--- src/rtl/bpf_cal_seq_if.sv ---
// Control/status bundle between the radio control FSM and the BPF power-up/calibration sequencer.
interface bpf_cal_seq_if;
  logic       start;
  logic       stop;
  logic       rdy_bpf;
  logic       pu_bpf;
  logic       cal_bpf;
  logic       busy;
  logic       done;
  logic       err;
  logic [2:0] state;
  logic [2:0] retry_cnt;

  modport master (
    output start, stop, rdy_bpf,
    input  pu_bpf, cal_bpf, busy, done, err, state, retry_cnt
  );

  modport slave (
    input  start, stop, rdy_bpf,
    output pu_bpf, cal_bpf, busy, done, err, state, retry_cnt
  );
endinterface

--- src/rtl/bpf_cal_seq.sv ---
// BPF power-up / calibration sequencer with ready timeout and bounded retries.
// Optional macro PERIODIC_RECAL_EN adds periodic recalibration from READY with stale-ready rejection.
module bpf_cal_seq #(
  parameter int unsigned SETTLE_CYC  = 16,
  parameter int unsigned TIMEOUT_CYC = 2048,
  parameter int unsigned OFF_CYC     = 4,
  parameter int unsigned MAX_RETRY   = 2
`ifdef PERIODIC_RECAL_EN
  , parameter int unsigned RECAL_CYC = 50000
`endif
) (
  input logic          clk,
  input logic          rst,
  bpf_cal_seq_if.slave bus
);

  typedef enum logic [2:0] {
    S_IDLE   = 3'd0,
    S_SETTLE = 3'd1,
    S_CAL    = 3'd2,
    S_OFF    = 3'd3,
    S_READY  = 3'd4,
    S_FAIL   = 3'd5
  } state_t;

  localparam logic [15:0] SETTLE_LAST  = 16'(SETTLE_CYC - 1);
  localparam logic [15:0] TIMEOUT_LAST = 16'(TIMEOUT_CYC - 1);
  localparam logic [15:0] OFF_LAST     = 16'(OFF_CYC - 1);
  localparam logic [2:0]  RETRY_MAX    = 3'(MAX_RETRY);
`ifdef PERIODIC_RECAL_EN
  localparam logic [15:0] RECAL_LAST   = 16'(RECAL_CYC - 1);
`endif

  state_t      state_r;
  state_t      state_nxt;
  logic [15:0] cnt_r;
  logic [2:0]  retry_r;
  logic [2:0]  retry_nxt;
  logic [4:0]  outs_r;
  logic        rdy_ok;
  logic        timed;

  // Output bits {pu, cal, busy, done, err} for each state
  function automatic logic [4:0] decode(input state_t s);
    logic [4:0] o;
    case (s)
      S_SETTLE: o = 5'b10100;
      S_CAL:    o = 5'b11100;
      S_OFF:    o = 5'b00100;
      S_READY:  o = 5'b10010;
      S_FAIL:   o = 5'b00001;
      default:  o = 5'b00000;
    endcase
    return o;
  endfunction

`ifdef PERIODIC_RECAL_EN
  logic seen_low_r;

  // A ready level left over from READY must go low once before it counts
  assign rdy_ok = bus.rdy_bpf & seen_low_r;
  assign timed  = (state_r == S_SETTLE) || (state_r == S_CAL) ||
                  (state_r == S_OFF)    || (state_r == S_READY);
`else
  assign rdy_ok = bus.rdy_bpf;
  assign timed  = (state_r == S_SETTLE) || (state_r == S_CAL) || (state_r == S_OFF);
`endif

  // Next-state and retry bookkeeping; STOP overrides everything
  always_comb begin
    state_nxt = state_r;
    retry_nxt = retry_r;
    if (bus.stop) begin
      state_nxt = S_IDLE;
    end else begin
      case (state_r)
        S_IDLE, S_FAIL: begin
          if (bus.start) begin
            state_nxt = S_SETTLE;
            retry_nxt = 3'd0;
          end else begin
            state_nxt = state_r;
          end
        end
        S_SETTLE: begin
          if (cnt_r == SETTLE_LAST) state_nxt = S_CAL;
          else                      state_nxt = S_SETTLE;
        end
        S_CAL: begin
          if (rdy_ok) begin
            state_nxt = S_READY;
          end else if (cnt_r == TIMEOUT_LAST) begin
            if (retry_r < RETRY_MAX) begin
              state_nxt = S_OFF;
              retry_nxt = retry_r + 3'd1;
            end else begin
              state_nxt = S_FAIL;
            end
          end else begin
            state_nxt = S_CAL;
          end
        end
        S_OFF: begin
          if (cnt_r == OFF_LAST) state_nxt = S_SETTLE;
          else                   state_nxt = S_OFF;
        end
        S_READY: begin
          if (!bus.rdy_bpf) begin
            state_nxt = S_FAIL;
`ifdef PERIODIC_RECAL_EN
          end else if (cnt_r == RECAL_LAST) begin
            state_nxt = S_CAL;
            retry_nxt = 3'd0;
`endif
          end else begin
            state_nxt = S_READY;
          end
        end
        default: state_nxt = S_IDLE;
      endcase
    end
  end

  // State, counter, retry and registered Moore outputs
  always_ff @(posedge clk) begin
    if (rst) begin
      state_r    <= S_IDLE;
      cnt_r      <= 16'd0;
      retry_r    <= 3'd0;
      outs_r     <= 5'b00000;
`ifdef PERIODIC_RECAL_EN
      seen_low_r <= 1'b0;
`endif
    end else begin
      state_r <= state_nxt;
      retry_r <= retry_nxt;
      outs_r  <= decode(state_nxt);
      if ((state_nxt != state_r) || !timed) cnt_r <= 16'd0;
      else                                  cnt_r <= cnt_r + 16'd1;
`ifdef PERIODIC_RECAL_EN
      if ((state_nxt == S_CAL) && (state_r != S_CAL))  seen_low_r <= 1'b0;
      else if ((state_r == S_CAL) && !bus.rdy_bpf)     seen_low_r <= 1'b1;
      else                                             seen_low_r <= seen_low_r;
`endif
    end
  end

  assign {bus.pu_bpf, bus.cal_bpf, bus.busy, bus.done, bus.err} = outs_r;
  assign bus.state     = state_r;
  assign bus.retry_cnt = retry_r;

endmodule

--- src/flat_wrapper.sv ---
// flat-port wrapper written by rule: the top's interface ports become plain ports
module bpf_cal_seq_flat 
#(
  parameter int unsigned SETTLE_CYC  = 16,
  parameter int unsigned TIMEOUT_CYC = 2048,
  parameter int unsigned OFF_CYC     = 4,
  parameter int unsigned MAX_RETRY   = 2

)
  (clk, rst, bus_start, bus_stop, bus_rdy_bpf, bus_pu_bpf, bus_cal_bpf, bus_busy, bus_done, bus_err, bus_state, bus_retry_cnt);
  bpf_cal_seq_if bus_i ();
  input logic clk;
  input logic rst;
  input wire logic [$bits(bus_i.start)-1:0] bus_start;
  input wire logic [$bits(bus_i.stop)-1:0] bus_stop;
  input wire logic [$bits(bus_i.rdy_bpf)-1:0] bus_rdy_bpf;
  output wire logic [$bits(bus_i.pu_bpf)-1:0] bus_pu_bpf;
  output wire logic [$bits(bus_i.cal_bpf)-1:0] bus_cal_bpf;
  output wire logic [$bits(bus_i.busy)-1:0] bus_busy;
  output wire logic [$bits(bus_i.done)-1:0] bus_done;
  output wire logic [$bits(bus_i.err)-1:0] bus_err;
  output wire logic [$bits(bus_i.state)-1:0] bus_state;
  output wire logic [$bits(bus_i.retry_cnt)-1:0] bus_retry_cnt;
  assign bus_i.start = bus_start;
  assign bus_i.stop = bus_stop;
  assign bus_i.rdy_bpf = bus_rdy_bpf;
  assign bus_pu_bpf = bus_i.pu_bpf;
  assign bus_cal_bpf = bus_i.cal_bpf;
  assign bus_busy = bus_i.busy;
  assign bus_done = bus_i.done;
  assign bus_err = bus_i.err;
  assign bus_state = bus_i.state;
  assign bus_retry_cnt = bus_i.retry_cnt;
  bpf_cal_seq #(.SETTLE_CYC(SETTLE_CYC), .TIMEOUT_CYC(TIMEOUT_CYC), .OFF_CYC(OFF_CYC), .MAX_RETRY(MAX_RETRY)) u_core (.clk(clk), .rst(rst), .bus(bus_i));
endmodule
--- config.mk ---
export PLATFORM = asap7
export DESIGN_NAME = bpf_cal_seq_flat
export DESIGN_NICKNAME = d
export VERILOG_FILES = /design/src/rtl/bpf_cal_seq_if.sv /design/src/rtl/bpf_cal_seq.sv /design/src/flat_wrapper.sv
export SDC_FILE = /design/constraint.sdc
export NUM_CORES = 1
export LEC_CHECK = 0
export CAP_MARGIN = 30
export CORE_UTILIZATION = 45
export CORNER = TC
export DETAILED_ROUTE_END_ITERATION = 12
export DONT_BUFFER_PORTS = 1
export PLACE_DENSITY = 0.65
export SLEW_MARGIN = 20
export SYNTH_ARGS = -nofsm -noshare
export SYNTH_HDL_FRONTEND = slang
export SYNTH_SLANG_ARGS = --single-unit
--- constraint.sdc ---
# times in ps, capacitances in fF
create_clock -name clk -period 1020 [get_ports clk]
set_clock_uncertainty 5 [all_clocks]
set_input_delay 51 -clock clk [delete_from_list [all_inputs] [get_ports clk]]
set_output_delay 51 -clock clk [all_outputs]
set_load 0.5 [all_outputs]
Word-level counts from Yosys, hierarchy flattened
Cells that the tools add are included.
W data, S select, Z words.
{"block": "totals", "inputBits": 5, "ff_bits": 27}
{"block": "classes", "muxes": 15, "add_sub_neg": 2, "eq_ne": 18, "reduce_logical": 9, "bitwise": 1, "magnitude_cmp": 1}
{"op": "$mux W3", "count": 9}
{"op": "$pmux W5 S5", "count": 1}
{"op": "$add A16 B1 Y16 const B", "count": 1}
{"op": "$eq A16 B11 Y1 const B", "count": 1}
{"op": "$eq A16 B2 Y1 const B", "count": 1}
{"op": "$eq A16 B4 Y1 const B", "count": 1}
{"op": "$pmux W3 S5", "count": 1}
{"op": "$eq A3 B2 Y1 const B", "count": 4}
{"op": "$eq A3 B3 Y1 const B", "count": 4}
{"op": "$ne A2 B2 Y1 const B", "count": 4}
{"op": "$eq A3 B1 Y1 const B", "count": 2}
{"op": "$pmux W3 S2", "count": 1}
{"op": "$reduce_and A6 Y1", "count": 1}
{"op": "$mux W2", "count": 2}
{"op": "$reduce_or A2 Y1", "count": 2}
{"op": "$add A3 B1 Y3 const B", "count": 1}
{"op": "$logic_not A3 Y1", "count": 1}
{"op": "$logic_or A1 B1 Y1", "count": 3}
{"op": "$lt A3 B2 Y1 const B", "count": 1}
{"op": "$ne A3 B3 Y1", "count": 1}
{"op": "$reduce_bool A2 Y1", "count": 1}
{"op": "$logic_not A1 Y1", "count": 1}
{"op": "$mux W1", "count": 1}
{"op": "$not A1 Y1", "count": 1}

Logic depth before layout (Yosys ltp)
{"block": "depth", "ltp_word": 9, "depth_mapped": 8, "ltp_nobuf": 6}

Worst setup path after synthesis
OpenSTA, ideal clock, no wires.
{"block": "synth_path", "kind": "reg-to-reg", "start": "register u_core.cnt_r[0]", "end": "register u_core.cnt_r[10]", "setup_time_ps": 20.5, "stages_incl_launch_ff": 9, "synth_period_minus_slack_ps": 374.6, "arrival_ps": 349.2, "setup_slack_ps": 645.4, "cell_sequence": "DFFHQNx1 > OR5x2 > OR3x1 > BUFx6f > OR4x1 > AO31x2 > XNOR2x1 > BUFx6f > AND4x2"}
{"block": "synth_between", "elab_chain_len": 8, "word_cells_on_any_way": 13, "classes_between": "add/sub: 1; eq/ne: 4; mux: 6; reduce/logical: 2"}
{"element": "from (decl)", "line": "bpf_cal_seq.sv:36", "source": "logic [15:0] cnt_r;"}
{"element": "from (signal assigned)", "line": "bpf_cal_seq.sv:139", "source": "else cnt_r <= cnt_r + 16'd1;"}
{"element": "$eq A16 B11 Y1", "line": "bpf_cal_seq.sv:92", "source": "end else if (cnt_r == TIMEOUT_LAST) begin"}
{"element": "$mux W3", "line": "bpf_cal_seq.sv:92"}
{"element": "$mux W3", "line": "bpf_cal_seq.sv:90", "source": "if (rdy_ok) begin"}
{"element": "$pmux W3 S5", "line": "bpf_cal_seq.sv:76", "source": "case (state_r)"}
{"element": "$mux W3", "line": "bpf_cal_seq.sv:73", "source": "if (bus.stop) begin"}
{"element": "$ne A3 B3 Y1", "line": "bpf_cal_seq.sv:138", "source": "if ((state_nxt != state_r) || !timed) cnt_r <= 16'd0;"}
{"element": "$logic_or A1 B1 Y1", "line": "bpf_cal_seq.sv:138"}
{"element": "$reduce_or A2 Y1 (no line)"}
Several ways; a longest one is shown, not always the timed one.
A chain may end at the register's enable or synchronous reset.

Worst setup path after layout
Same ends and word-level chain as after synthesis.

==> summary.md <==
The final hold slack is 4.07 ps. Buffer levels on the longest clock path: 2. Detailed routing inserted a total of 1,244 vias. The async set or reset register ratio after synthesis was 0; the y dimension of the die was 8.74 um.

Power density over the cells: 2430 mW/mm2. The routed design uses 30 um of M4 wire. In the synthesized netlist the dominant register cell turns out to be DFFHQNx1_ASAP7_75t_R.

The die covers 76.4 um2. For the CTS sink count, the log shows 27. Setup repair after global routing left no endpoint under its margin.

After global routing the overflow that remains totals 0. The logs give 0 for the post-detailed-route DRC marker count and 11.0 um2 for the area of the multi-input gates. The run finished with clean final reports. At the pin with the least slew margin, the transition time is 119 ps.

The via count of the first global-routing pass is 1,177. The switching share of total power came out at 0.236. After detailed routing, the number of vias per cell comes to 6.28. The number of nets handed over by synthesis was 157. The run gives 0.629 as the headroom to the max-slew limit.

The nature of the critical path endpoint is a register. The run gives 1 as the H-tree depth reported by CTS. The biggest area contributor in the post-synthesis netlist is DFFHQNx1_ASAP7_75t_R.

The delay contributed by the slowest stage of the critical path was 80 ps. For the leakage power, the log shows 0.0185 uW. The required time at the endpoint of the critical path was 1059 ps; the fraction of layout cells with a size suffix above 1 was 0.293. In this run, CTS created clock tree buffers numbering 3. The first detailed-routing pass ran for 2 iterations.

Summed over all failing endpoints, the final setup total negative slack is 0 ps. The run gives 519 um as the wire length of the first global-routing pass. The tool flagged a number of max-cap violations equal to 0. The number of antenna diodes in the final layout is 0. From left edge to right edge, the die measures 8.74 um.

The sequential element share of the synthesized area is 0.385. Counting every instance in the synthesized netlist gives 152. Detailed routing placed a total of 140 um of wire on M3.

TritonCTS built the clock tree. Average wire length per cell after detail routing: 1.58 um. The internal power of the cells totals 40.1 uW. Each instance of the synthesized netlist takes up on average 0.135 um2. The area share of the largest cell type after synthesis is 0.385. By area the synthesized netlist is led by DFFHQNx1_ASAP7_75t_R (38%), XOR2x2_ASAP7_75t_R (6.3%), AND4x1_ASAP7_75t_R (4.5%). For the post-route antenna net violation count, the log shows 0.

The root buffer cell chosen for the clock tree is BUFx2_ASAP7_75t_R. The starting utilization of the core area was 0.471. The signal on the critical path passes through OR5x2, OR3x1, OR4x1, AO31x2, XNOR2x1, AND4x2.

The signed area change from the synthesized netlist to the final layout came out at 5.49%. The number of different library cells used by synthesis comes to 33. The area inside the core boundary is 43.4 um2, and the DRC violation total after the first TritonRoute iteration is 39.

The run gives 0.000592 V as the maximum vdd drop. The largest fanout on the critical path is 16, and the later-pin clock latency in the skew report is 53 ps. The final clock period utilization by the worst path came out at 0.407. The combinational power share is 0.076. The run gives 2 as the number of hold buffers added after cts.

The tools report the launching element type of the critical path as a register. For the proportion of power drawn by flip-flops and latches, the log shows 0.605. Derived from the worst setup path, the maximum achievable clock frequency is 2410 MHz. The run gives 312 um as the wire length after detailed routing. The worst hold-check path type is in -> reg. Number of failing hold endpoints at the final stage: 0. The run gives 12.4 uW as the switching power summed over all nets. The number of nets at the end of the flow came out at 156. Once the clock tree was built, the setup fixing pass inserted 0 buffers. The total routed wire length on the M2 layer is 130 um, and the top-level port count is 16.

The synthesized design contains 27 register bits. The clock-pin slew of the registers on the worst-case setup and hold paths works out to 48 ps. Routability-driven placement finished with a final weighted congestion of 0.495. Final-report setup violation count: 0.

The number of synthesis warnings was 1. Across the whole layout, storage elements account for 7.87 um2. The netlist area before placement was 20.5 um2; the flop-to-flop setup slack was 605 ps. The initialized floorplan defines 24 standard-cell rows. The tools report the largest net degree at the start of global routing as 17.

The global-route total usage across every layer was 0.0524; the final critical path time including I/O delays and setup was 415 ps. Half-perimeter wire length of the detailed placement result: 233 um. For the clock group share of total power, the log shows 0.319. The count of input and output buffers works out to 0. The critical path is of the reg -> reg type.

Number of pins with negative max-slew slack in the final report: 0. The slowest stage cell on the critical path was DFFHQNx1_ASAP7_75t_R. The arrival time of the worst setup path was 454 ps; the fill cell instance count of the final layout was 214.

The number of resized instances in the post-cts repair step came out at 0.
metrics by stage:
step	instances	utilization	instance area, um2	power [uW]	setup WS (ps)
detailed placement	192	0.484	21.0	36.9	611
global placement	192	0.484	21.0	36.9	615
finish	198	0.497	21.6	52.5	605
CTS	198	0.497	21.6	52.6	608
floorplan	152	-	20.5	37.3	645
global route	198	0.497	21.6	53.7	594
cells in the final DEF (no fill, tap or decap), types with 2 or more instances in the layout:
cell / netlist / layout
OR5x2_ASAP7_75t_R: 2 / 2
AO21x1_ASAP7_75t_R: 7 / 7
BUFx2_ASAP7_75t_R: 2 / 5
AND3x1_ASAP7_75t_R: 2 / 2
NAND3x1_ASAP7_75t_R: 2 / 2
AOI21x1_ASAP7_75t_R: 2 / 2
AND5x1_ASAP7_75t_R: 2 / 2
AND2x2_ASAP7_75t_R: 3 / 3
AND4x1_ASAP7_75t_R: 9 / 9
INVx1_ASAP7_75t_R: 15 / 15
OA211x2_ASAP7_75t_R: 2 / 2
XOR2x2_ASAP7_75t_R: 8 / 8
NOR2x1_ASAP7_75t_R: 9 / 9
DFFHQNx1_ASAP7_75t_R: 27 / 27
OR4x1_ASAP7_75t_R: 3 / 3
OAI21x1_ASAP7_75t_R: 7 / 7
AND3x2_ASAP7_75t_R: 7 / 7
NAND2x1_ASAP7_75t_R: 10 / 10
OR3x1_ASAP7_75t_R: 6 / 6
OR2x2_ASAP7_75t_R: 8 / 8
AND4x2_ASAP7_75t_R: 4 / 4
worst paths after layout:
kind,start,to,cells after the start
worst max-delay path,u_core.cnt_r[0],u_core.cnt_r[10],6
worst min-delay path,bus_stop,u_core.outs_r[2],3
worst max register to register,u_core.cnt_r[0],u_core.cnt_r[10],6
worst min register to register,u_core.bus.retry_cnt[2],u_core.bus.retry_cnt[2],1
cells by family after synthesis:
family	Yosys count	share of synthesized area
buf+inv	24	0.0763
flops	27	0.385
simple gates	68	0.328
compound gates	23	0.132
xor+xnor	10	0.0791
power groups by stage:
stage / clock, uW / combinational (uW) / sequential, uW
6_report: 16.8 / 3.99 / 31.8
5_1_grt: 17.7 / 4.18 / 31.8
4_1_cts: 16.9 / 3.99 / 31.8
3_5_place_dp: 0 / 3.68 / 33.2
3_3_place_gp: 0 / 3.67 / 33.2
2_1_floorplan: 0 / 4.26 / 33.1
sequential cells by signal, indices dropped and copies added (netlist names):
name,flops
u_core.cnt_r,16
u_core.outs_r,5
u_core.bus.retry_cnt,3
u_core.bus.state,3
synthesized netlist by cell type, types with 2 or more instances:
| cell | number |
|---|---|
| AND3x1_ASAP7_75t_R | 2 |
| AND2x2_ASAP7_75t_R | 3 |
| OR3x1_ASAP7_75t_R | 6 |
| NAND3x1_ASAP7_75t_R | 2 |
| INVx1_ASAP7_75t_R | 15 |
| AO21x1_ASAP7_75t_R | 7 |
| AND3x2_ASAP7_75t_R | 7 |
| OAI21x1_ASAP7_75t_R | 7 |
| AND5x1_ASAP7_75t_R | 2 |
| OR5x2_ASAP7_75t_R | 2 |
| DFFHQNx1_ASAP7_75t_R | 27 |
| OR2x2_ASAP7_75t_R | 8 |
| XOR2x2_ASAP7_75t_R | 8 |
| OR4x1_ASAP7_75t_R | 3 |
| AND4x2_ASAP7_75t_R | 4 |
| NAND2x1_ASAP7_75t_R | 10 |
| BUFx3_ASAP7_75t_R | 2 |
| NOR2x1_ASAP7_75t_R | 9 |
| BUFx6f_ASAP7_75t_R | 2 |
| BUFx2_ASAP7_75t_R | 2 |
| BUFx4f_ASAP7_75t_R | 2 |
| OA211x2_ASAP7_75t_R | 2 |
| AND4x1_ASAP7_75t_R | 9 |
| AOI21x1_ASAP7_75t_R | 2 |
critical path, delay by kind of cell, from the launching register on:
kind / cells / cell delay (ps)
AND/OR/NAND/NOR: 4 / 230
XOR/XNOR: 1 / 55
AO/OA/AOI/OAI: 1 / 30
flip-flops: 1 / 80
per-layer routing:
layer | vias up | global-route usage | share of wire
M2 | 661 | 0.118 | 0.42
M1 | 516 | - | -
M7 | - | 0 | 0
M5 | 0 | 0.0180 | 0.032
M3 | 55 | 0.0962 | 0.45
M6 | 0 | 0 | 0
M4 | 12 | 0.0247 | 0.096
layout make-up:
type / count / area share
Clock buffer: 4 / 0.0196
Tap cell: 48 / 0.0649
Timing Repair Buffer: 2 / 0.00676
Inverter: 16 / 0.0331
Multi-Input combinational cell: 101 / 0.511
Sequential cell: 27 / 0.365
No activity file was read; power rests on OpenSTA's default activity.
